$ cat src/rtl/branch_predictor_bht.sv
// Branch history table of saturating counters with optional gshare indexing,
// a non-speculative global history register and saturating perf counters.
module branch_predictor_bht #(
  parameter int ENTRIES = 16,
  parameter int CTR_W   = 2,
  parameter int GSHARE  = 0,
  parameter int HIST_W  = 4,
  parameter int PERF_W  = 32,
  localparam int IDX_W  = $clog2(ENTRIES)
) (
  input  logic              clk,
  input  logic              reset,
  input  logic              dec_branch,
  input  logic [31:0]       dec_pc,
  input  logic [31:0]       dec_offset,
  output logic              pred_taken,
  output logic [31:0]       pred_target,
  output logic [IDX_W-1:0]  pred_index,
  input  logic              upd_valid,
  input  logic [IDX_W-1:0]  upd_index,
  input  logic              upd_taken,
  input  logic              upd_predicted,
  output logic              mispredict,
  output logic [PERF_W-1:0] perf_lookups,
  output logic [PERF_W-1:0] perf_mispred
);

  localparam logic [CTR_W-1:0] CTR_MAX = {CTR_W{1'b1}};
  // Weakly-not-taken: MSB clear, all lower bits set (0 when CTR_W = 1).
  localparam logic [CTR_W-1:0] CTR_RST = CTR_W'((1 << (CTR_W - 1)) - 1);

  logic [CTR_W-1:0]  ctr_q [ENTRIES];
  logic [CTR_W-1:0]  ctr_d [ENTRIES];
  logic [HIST_W-1:0] ghr_q, ghr_d;
  logic [PERF_W-1:0] lookups_q, lookups_d;
  logic [PERF_W-1:0] mispred_q, mispred_d;
  logic [IDX_W-1:0]  base_idx;
  logic [IDX_W-1:0]  ghr_ext;

  // Lookup reads pre-edge table and history; updates land one edge later.
  always_comb begin
    base_idx = dec_pc[IDX_W+1:2];
    ghr_ext = '0;
    ghr_ext[HIST_W-1:0] = ghr_q;
    pred_index = (GSHARE != 0) ? (base_idx ^ ghr_ext) : base_idx;
    pred_taken = dec_branch & ctr_q[pred_index][CTR_W-1];
    pred_target = dec_pc + dec_offset;
    mispredict = upd_valid & (upd_taken != upd_predicted);
  end

  always_comb begin
    for (int i = 0; i < ENTRIES; i++) begin
      ctr_d[i] = ctr_q[i];
    end
    ghr_d = ghr_q;
    if (upd_valid) begin
      if (upd_taken && (ctr_q[upd_index] != CTR_MAX)) begin
        ctr_d[upd_index] = ctr_q[upd_index] + 1'b1;
      end else if (!upd_taken && (ctr_q[upd_index] != '0)) begin
        ctr_d[upd_index] = ctr_q[upd_index] - 1'b1;
      end
      ghr_d = HIST_W'({ghr_q, upd_taken});
    end

    lookups_d = lookups_q;
    if (dec_branch && (lookups_q != {PERF_W{1'b1}})) begin
      lookups_d = lookups_q + 1'b1;
    end
    mispred_d = mispred_q;
    if (mispredict && (mispred_q != {PERF_W{1'b1}})) begin
      mispred_d = mispred_q + 1'b1;
    end
  end

  always_ff @(posedge clk) begin
    if (reset) begin
      for (int i = 0; i < ENTRIES; i++) begin
        ctr_q[i] <= CTR_RST;
      end
      ghr_q     <= '0;
      lookups_q <= '0;
      mispred_q <= '0;
    end else begin
      for (int i = 0; i < ENTRIES; i++) begin
        ctr_q[i] <= ctr_d[i];
      end
      ghr_q     <= ghr_d;
      lookups_q <= lookups_d;
      mispred_q <= mispred_d;
    end
  end

  assign perf_lookups = lookups_q;
  assign perf_mispred = mispred_q;

endmodule

$ cat config.mk
export PLATFORM = ihp-sg13g2
export DESIGN_NAME = branch_predictor_bht
export DESIGN_NICKNAME = d
export VERILOG_FILES = /design/src/rtl/branch_predictor_bht.sv
export SDC_FILE = /design/constraint.sdc
export NUM_CORES = 1
export LEC_CHECK = 0
export BUFFER_PORTS_ARGS = -buffer_cell sg13g2_buf_2
export CORE_MARGIN = 22
export CORE_UTILIZATION = 50
export DETAILED_ROUTE_END_ITERATION = 7
export GPL_ROUTABILITY_DRIVEN = 0
export PLACE_DENSITY = 0.74
export SYNTH_ARGS = -nofsm -noshare
export SYNTH_HDL_FRONTEND = slang
export SYNTH_SLANG_ARGS = --single-unit
export TNS_END_PERCENT = 30
$ cat constraint.sdc
create_clock -name clk -period 6.65 [get_ports clk]
set_input_delay 1.33 -clock clk [delete_from_list [all_inputs] [get_ports clk]]
set_output_delay 1.33 -clock clk [all_outputs]
set_load 0.01 [all_outputs]
==> results of run 1 <==
-- area by class of cell --
type	instances	share of cell area, %
inverters	26	0.9472
clock buffers	17	5.015
repair buffers	202	11.94
flip-flops and latches	96	31.48
tie cells	96	4.663
multi-input cells	641	45.96
-- placed cells by master, fill, tap and decap left out, drive strengths merged --
master    n
nand4    24
xor2     54
o21ai    41
buf     219
mux4     15
tiehi    96
and3      6
a21oi    53
nor2    123
nand2b   19
mux2      5
a22oi     4
nand2    64
dfrbpq   96
nor3     36
nand3    36
nand3b    6
or3       2
a221oi    5
nor4      3
and2     21
xnor2    67
and4      1
a21o     14
nor2b    17
or2      25
inv      26
-- power by group --
| group | switching, uW | total (uW) | internal (uW) |
|---|---|---|---|
| Sequential | 2.88 | 779 | 776 |
| Clock | 166 | 526 | 359 |
| Combinational | 114 | 207 | 92.6 |
| Total | 283 | 1510 | 1230 |
-- flip-flops by register name, summed over array words and instances (netlist names) --
register,flops
ctr_q,32
perf_lookups,32
perf_mispred,32
-- through the flow --
stage               setup slack [ns]  utilization, %  area (sq um)  cells
finish                         2.038           61.80         14940   1078
global route                   1.809           61.80         14940   1078
CTS                            2.019           61.80         14940   1078
detailed placement             2.019           58.70         14190   1061
global placement               2.115           58.70         14190   1061
floorplan                      2.536               -         12880    913
-- worst max-delay path: stages --
cell      delay (ns)
buf_2           0.07
a22oi_1         0.11
o21ai_1         0.21
a21oi_2         0.12
a221oi_1        0.29
a21o_1          0.19
o21ai_1         0.24
a21oi_2         0.13
nand4_1         0.16
nand3_1         0.13
a21oi_2         0.05
nor4_2          0.14
buf_2           0.12
-- worst paths after layout --
kind	to	slack, ns
worst max-delay path	pred_target[31]	2.04
worst min-delay path	perf_lookups[17]	0.31
worst max register to register	ctr_q[0][1]	4.73
worst min register to register	perf_lookups[17]	0.31
-- synth_stat cells, drive strengths merged (14+ instances only) --
cell      n
a21o     14
nand4    24
nor3     36
buf      54
xor2     54
dfrbpq   96
a21oi    53
nand3    36
o21ai    41
nand2    64
xnor2    67
or2      25
and2     21
nor2    123
nand2b   19
nor2b    17
mux4     15
inv      26
-- kinds of logic (layout without fill, tap and decap cells) --
group                     Yosys count  after routing  synth area share, %
and+or+nand+nor                   383            383                26.87
other                               1             96              0.05954
xor gates and xnor gates          121            121                14.41
muxes                              20             20                5.433
buffers and inverters              80            245                5.016
DFF                                96             96                38.58
AOI/OAI and AO/OA                 117            117                9.630
-- routing by layer --
layer | share of wire [%] | track usage [%] | vias to the layer above
Metal2 | 51 | 19.67 | 2613
Metal4 | 0.56 | 0 | 0
Metal1 | - | - | 3252
Metal3 | 48 | 13.80 | 43
Metal5 | 0 | 0 | -
==> flow_summary.ini, run 1 <==
[clock_network]
postCtsSetupBuffers = 0
clk_pin_slew_ns = 0.03
cts_buffers = 17
root_buffer = buf_8
clock_latency_ns = 0.29
cts_resized = 0
numClockSinks = 96
cts_tree = done
cts_buffer_depth = 2
postCtsHoldBufs = 0
htree_levels = 4

[global_route]
grt_overflow = 0
grt_max_degree = 17
gr-usage-all-layers_pct = 8.208
first_global_vias = 6025
grt_first_pass_wirelength_mm = 38.31
antenna_found_initial = 0

[die]
fp-row-count = 41
fp.dieArea_sq_um = 40050
die-width_microns = 200.1
die_h_microns = 200.1
tap_cells = 0
initial_utilization_pct = 50.42
ios = 176
core_area_sq_um = 24180

[yosys]
ys_ff_latch = 96
synthesis.instances = 818
synth_top_area_share_pct = 38.58
ys_types = 35
synth_area_sq_um = 12190
ys_warn_count = 1
syn_avg_cell_area_sq_um = 14.90
synth_area_leaders = dfrbpq_1 (39%), xnor2_1 (8.0%), nor2_1 (7.3%)
ys_seq_area_share_pct = 38.58
yosys.area.top_type = dfrbpq_1
ys.flop_type = dfrbpq_1

[worst_setup_path]
worstReg2RegStart = ctr_q[10][1]
worstSetupPathType = input pin to output pin
cp-start-kind = input pin
arrival_ns = 3.28
endpoint_kind = output pin
crit_path_start = dec_offset[0]
crit_required_ns = 5.32
ff2ff_path_depth = 10
critPathMaxFanout = 8

[sta]
slew_headroom_pct = 82.11
finalCritPeriodShare_pct = 69.35
hold_viol = 0
finalSetupTns_ns = 0
clock_skew_ns = 0.002012
setup_viol = 0
drv_slew = 0
worst_slew_pin_slew_ns = 0.4487
holdWs_ns = 0.3097
finalCriticalPeriod_ns = 4.612
fmax_mhz = 216.8
drv_fanout = 1
rsz0062_at_grt = no

[route]
dr_wl_metal3_mm = 11.99
drt-metal2-wl_mm = 12.70
routed_via_density = 5.481
drc = 0
wire_per_inst_microns = 23.03
ant_nets = 0
first_pass_iters = 5
metal4_length_microns = 140
drt-total-wl_mm = 24.83
drtIter0Drc = 234
vias = 5908

[finish]
drive_gt1_share_pct = 18.83
fill_cells = 1291
antennaDiodeCount = 0
multi_input_comb_area_sq_um = 6868
seqCellArea_sq_um = 4703
area_delta_synth_final_pct = 22.58
nets = 1154

[place]
hpwl_mm = 20.87
io_buffers = 175

[run_status]
violations = max-fanout violations
status = finished with violations

[power_and_ir_drop]
powerDensity_nw_per_um2 = 101.2
ir_drop_v = 0.001742
leakage_uw = 0.6555
total_power_uw = 1512

[worst_hold_path]
hp-start = perf_lookups[17]
hold_depth = 2
hp-class = flop to flop

[job]
maxCapViolations = 0
No activity file was read; power rests on OpenSTA's default activity.
==> run 2: changes to the inputs <==
==> constraint.sdc (replaced) <==
create_clock -name clk -period 4.7 [get_ports clk]
set_input_delay 0.94 -clock clk [delete_from_list [all_inputs] [get_ports clk]]
set_output_delay 0.94 -clock clk [all_outputs]
set_load 0.01 [all_outputs]
==> run 2 against run 1 <==
Net effect:
- the flow still finishes with violations (max-fanout violations)
- die area did not move
- first-iteration DRC count fell by 1.3%
- clock skew rose by 0.0024 ns
- final cell count did not move
==> flow_summary.ini, run 2 (synthesis results as in run 1) <==
[worst_setup_path]
crit_required_ns = 3.76
timing.critical_path.buf_inv = 2
slowest_stage = o21ai_1
endpoint_kind = output pin
cpPeakStageDelay_ns = 0.36
path_delay_family = compound AO/OA/AOI/OAI gates
cp_common_cell = o21ai_1
worstSetupPathType = input pin to output pin
critPathMaxFanout = 8
crit_chain = buf_2 > a22oi_1 > o21ai_1 > a21oi_2 > a221oi_1 > a21o_1 > o21ai_1 > a21oi_1 > nor3_2 > a21oi_1 > o21ai_1 > xor2_1 > buf_2
arrival_ns = 2.91
cp-start-kind = input pin

[finish]
final_common_cell = buf_2
fin_area_sq_um = 14940
area_delta_synth_final_pct = 22.58
drive_gt1_share_pct = 18.83
antennaDiodeCount = 0
nets = 1154
post-route-util_pct = 61.80
layout_common_cells = buf_2 (175), nor2_1 (123), dfrbpq_1 (96), tiehi (96), xnor2_1 (67)

[sta]
drv_slew = 0
slew_headroom_pct = 82.72
worst_slew_pin_slew_ns = 0.4333
clock_skew_ns = 0.004408
holdWs_ns = 0.3020
finalSetupTns_ns = 0
rsz0062_at_grt = no
drv_fanout = 1
finalCriticalPeriod_ns = 3.845
fmax_mhz = 260.1
setup_viol = 0
finalCritPeriodShare_pct = 81.82
hold_viol = 0

[clock_network]
postCtsHoldBufs = 0
clock_latency_ns = 0.30
cts_tree = done
postCtsSetupBuffers = 0
numClockSinks = 96
cts_buffers = 17
htree_levels = 4
clk_pin_slew_ns = 0.03
cts_resized = 0
root_buffer = buf_8
cts_buffer_depth = 2

[die]
die_h_microns = 200.1
die-width_microns = 200.1
initial_utilization_pct = 50.42
tap_cells = 0
core_area_sq_um = 24180
ios = 176
fp-row-count = 41
fp.dieArea_sq_um = 40050

[run_status]
violations = max-fanout violations
status = finished with violations

[power_and_ir_drop]
leakage_uw = 0.6539
switching_share_pct = 18.77
power.switching_uw = 401.8
total_power_uw = 2140
pwr-share-clk_pct = 34.9
powerDensity_nw_per_um2 = 143.2
internal_power_uw = 1738
ir_drop_v = 0.001890
p_comb_share_pct = 13.7
seqPwrFrac_pct = 51.5

[route]
first_pass_iters = 4
drc = 0
drtIter0Drc = 231
ant_nets = 0
vias = 5978
drt-total-wl_mm = 24.95
routed_via_density = 5.545
wire_per_inst_microns = 23.14

[place]
io_buffers = 175
place_area_sq_um = 14190
hpwl_mm = 20.77

[global_route]
grt_overflow = 0
antenna_found_initial = 0
grt_max_degree = 17
grt_first_pass_wirelength_mm = 38.60
first_global_vias = 6066
gr-usage-all-layers_pct = 8.289

[job]
maxCapViolations = 0

[worst_hold_path]
hp-class = flop to flop
[run 2: cell counts in the layout (fill, tap and decap cells not counted)]
Identical to the previous run, type by type.
[run 2: worst paths after layout]
check / start / end / slack [ns] / depth (start not counted)
setup / recovery: dec_offset[0] / pred_target[23] / 0.85 / 13
hold / removal: perf_mispred[17] / perf_mispred[17] / 0.30 / 2
setup reg to reg: ctr_q[10][1] / ctr_q[0][1] / 2.75 / 10
hold reg to reg: perf_mispred[17] / perf_mispred[17] / 0.30 / 2
[run 2: power groups by stage]
stage | sequential, uW | combinational, uW | clock [uW]
3_3_place_gp | 1110 | 288 | 0
2_1_floorplan | 1110 | 185 | 0
6_report | 1100 | 293 | 746
3_5_place_dp | 1110 | 291 | 0
5_1_grt | 1100 | 321 | 790
4_1_cts | 1100 | 293 | 762
[run 2: per-stage QoR]
step | worst slack, ns | std cells
2_1_floorplan | 1.366 | 913
3_3_place_gp | 0.9447 | 1061
3_5_place_dp | 0.8538 | 1061
4_1_cts | 0.8509 | 1078
5_1_grt | 0.6115 | 1078
6_report | 0.8546 | 1078
[run 2: area by class of cell]
class,count,area (sq um)
clock buffers,17,749.3
fillers,1300,9235
inverters,26,141.5
multi-input cells,641,6868
flip-flops and latches,96,4703
tie cells,96,696.7
repair buffers,202,1784
[run 2: per-layer routing]
metal | share of wire (%) | vias to the layer above | wire length [microns] | GRT usage [%]
Metal1 | - | 3261 | - | -
Metal2 | 50 | 2633 | 12510 | 20.09
Metal3 | 48 | 82 | 12040 | 13.77
Metal4 | 1.6 | 2 | 398 | 0
Metal5 | 0.0080 | - | 2 | 0
[run 2: tightest hold or removal path, stage by stage (launching register included)]
cell	delay (ns)
dfrbpq_1	0.19
a21oi_1	0.05
nor3_1	0.03
==> run 3: changes to the inputs <==
--- a/config.mk
+++ b/config.mk
@@ -10,7 +10,7 @@
 export CORE_UTILIZATION = 50
 export DETAILED_ROUTE_END_ITERATION = 7
 export GPL_ROUTABILITY_DRIVEN = 0
-export PLACE_DENSITY = 0.74
+export PLACE_DENSITY = 0.77
 export SYNTH_ARGS = -nofsm -noshare
 export SYNTH_HDL_FRONTEND = slang
 export SYNTH_SLANG_ARGS = --single-unit
==> constraint.sdc (replaced) <==
create_clock -name clk -period 3.15 [get_ports clk]
set_input_delay 0.63 -clock clk [delete_from_list [all_inputs] [get_ports clk]]
set_output_delay 0.63 -clock clk [all_outputs]
set_load 0.01 [all_outputs]
==> run 3 against run 2 <==
Net effect:
- the flow still finishes with violations (max-fanout violations)
- global-route usage barely moved
- register-to-register slack lost 1.5 ns
- clock-buffer cell count did not move
- first-iteration DRC count increased by 23%
- non-clock buffer count grew 7
- clock skew is 0.0010 ns lower
- total power is 49% higher
- setup slack got worse by 0.65 ns
- critical path depth increased by 1
- sequential power increased by 49%
==> flow_summary.ini, run 3 (synthesis results as in run 1) <==
[route]
routed_via_density = 5.535
first_pass_iters = 4
ant_nets = 0
dr_wl_metal3_mm = 11.30
drc = 0
drtIter0Drc = 283
drt-total-wl_mm = 25.06
drt-metal2-wl_mm = 13.30
wire_per_inst_microns = 23.09
vias = 6005
metal4_length_microns = 446

[clock_network]
numClockSinks = 96
htree_levels = 4
cts_tree = done
root_buffer = buf_8
clock_latency_ns = 0.29
clk_pin_slew_ns = 0.03
cts_buffer_depth = 2
cts_buffers = 17
postCtsHoldBufs = 0

[power_and_ir_drop]
internal_power_uw = 2598
power.switching_uw = 591.8
switching_share_pct = 18.55
leakage_uw = 0.6496
pwr-share-clk_pct = 34.6
p_comb_share_pct = 13.9
powerDensity_nw_per_um2 = 212.5
total_power_uw = 3191
ir_drop_v = 0.003156
seqPwrFrac_pct = 51.5

[finish]
multi_input_comb_area_sq_um = 6875
area_delta_synth_final_pct = 23.16
layout_common_cells = buf_2 (178), nor2_1 (123), dfrbpq_1 (96), tiehi (96), xnor2_1 (67)
nets = 1161
fill_cells = 1291
stdcell_count = 1085
antennaDiodeCount = 0
final_common_cell = buf_2
seqCellArea_sq_um = 4703
drive_gt1_share_pct = 19.17

[worst_setup_path]
worstReg2RegStart = perf_lookups[3]
endpoint_kind = output pin
slowest_stage = nand3b_1
crit_required_ns = 2.52
critPathMaxFanout = 4
rrSetupSlack_ns = 1.23
cp_common_cell = buf_2
ff2ff_path_depth = 11
cpPeakStageDelay_ns = 0.27
r2r-end = perf_lookups[29]
arrival_ns = 2.32
path_delay_family = compound AO/OA/AOI/OAI gates
crit_chain = buf_2 > a22oi_1 > o21ai_1 > buf_2 > a21oi_2 > a221oi_1 > a21o_1 > nand3b_1 > a21oi_2 > a21oi_1 > o21ai_1 > a21oi_1 > xnor2_1 > buf_2
cp-start-kind = input pin
timing.critical_path.buf_inv = 3
worstSetupPathType = input pin to output pin

[die]
die_h_microns = 200.1
initial_utilization_pct = 50.42
ios = 176
fp-row-count = 41
core_area_sq_um = 24180
fp.dieArea_sq_um = 40050
die-width_microns = 200.1
tap_cells = 0

[job]
maxCapViolations = 0

[sta]
clock_skew_ns = 0.003409
hold_viol = 0
finalSetupTns_ns = 0
worst_slew_pin_slew_ns = 0.4180
drv_fanout = 1
drv_slew = 0
fmax_mhz = 339.5
slew_headroom_pct = 83.33
holdWs_ns = 0.3104
setup_viol = 0
finalCriticalPeriod_ns = 2.946
finalCritPeriodShare_pct = 93.51
rsz0062_at_grt = no

[place]
hpwl_mm = 21.05
dp_cells = 1064
io_buffers = 175

[global_route]
first_global_vias = 6047
gr-usage-all-layers_pct = 8.282
grt_first_pass_wirelength_mm = 38.74
antenna_found_initial = 0
grt_max_degree = 17
grt_overflow = 0

[run_status]
violations = max-fanout violations
status = finished with violations

[worst_hold_path]
holdPathEnd = perf_mispred[5]
hold_depth = 2
hp-class = flop to flop
hp-start = perf_mispred[5]
-- run 3: cell count changes in the layout (fill, tap and decap cells not counted), sizes merged --
cell,before,now
buf,219,226
-- run 3: worst max-delay path by stage --
stage / slack (ns) / startpoint / endpoint / cells after the start
3_3_place_gp: 0.12 / dec_offset[11] / pred_target[26] / 14
6_report: 0.20 / dec_offset[0] / pred_target[17] / 14
3_5_place_dp: 0.1 / dec_offset[11] / pred_target[26] / 14
5_1_grt: 0.02 / dec_offset[16] / pred_target[31] / 15
4_1_cts: 0.09 / dec_offset[11] / pred_target[26] / 14
2_1_floorplan: 0.44 / dec_pc[2] / pred_target[31] / 13
-- run 3: repair_timing --
| item | CTS | global route |
|---|---|---|
| setup endpoints to repair | 0 | 5 |
| setup buffers | 0 | 4 |
| resized for setup | 0 | 1 |
-- run 3: final cells by class --
type | instances | share of cell area (%)
clock buffer | 17 | 4.992
sequential | 96 | 31.33
multi-input combinational | 641 | 45.79
tie | 96 | 4.641
timing repair buffer | 209 | 12.30
inverter | 26 | 0.9427
-- run 3: per-stage QoR --
step | area [sq um] | util [%] | worst slack [ns]
after floorplan | 12880 | - | 0.4364
after global placement | 14220 | 58.80 | 0.1177
after detailed placement | 14220 | 58.80 | 0.09726
after CTS | 14970 | 61.90 | 0.09356
after global routing | 15010 | 62.09 | 0.02021
final | 15010 | 62.09 | 0.2045
-- run 3: layer usage --
layer | vias to the layer above | GRT usage (%) | part of all wire, %
Metal1 | 3264 | - | -
Metal2 | 2633 | 20.80 | 53
Metal3 | 106 | 13.19 | 45
Metal4 | 2 | 0 | 1.8
Metal5 | - | 0 | 0.040
-- run 3: power by group through the flow --
stage	sequential, uW	combinational (uW)	clock, uW
2_1_floorplan	1660	276	0
3_3_place_gp	1660	431	0
3_5_place_dp	1660	436	0
4_1_cts	1640	438	1130
5_1_grt	1640	488	1170
6_report	1640	443	1100
-- run 3: worst reg2reg max path, stage by stage (launching register included) --
cell and delay (ns):
dfrbpq_1 0.24, nand4_1 0.14, nor2_1 0.11, nand2_1 0.11, nor2b_2 0.10, nor2b_1 0.18, and2_1 0.20, nand2b_1 0.17
nor2_1 0.20, nand4_1 0.17, xor2_1 0.13, nor2_1 0.05
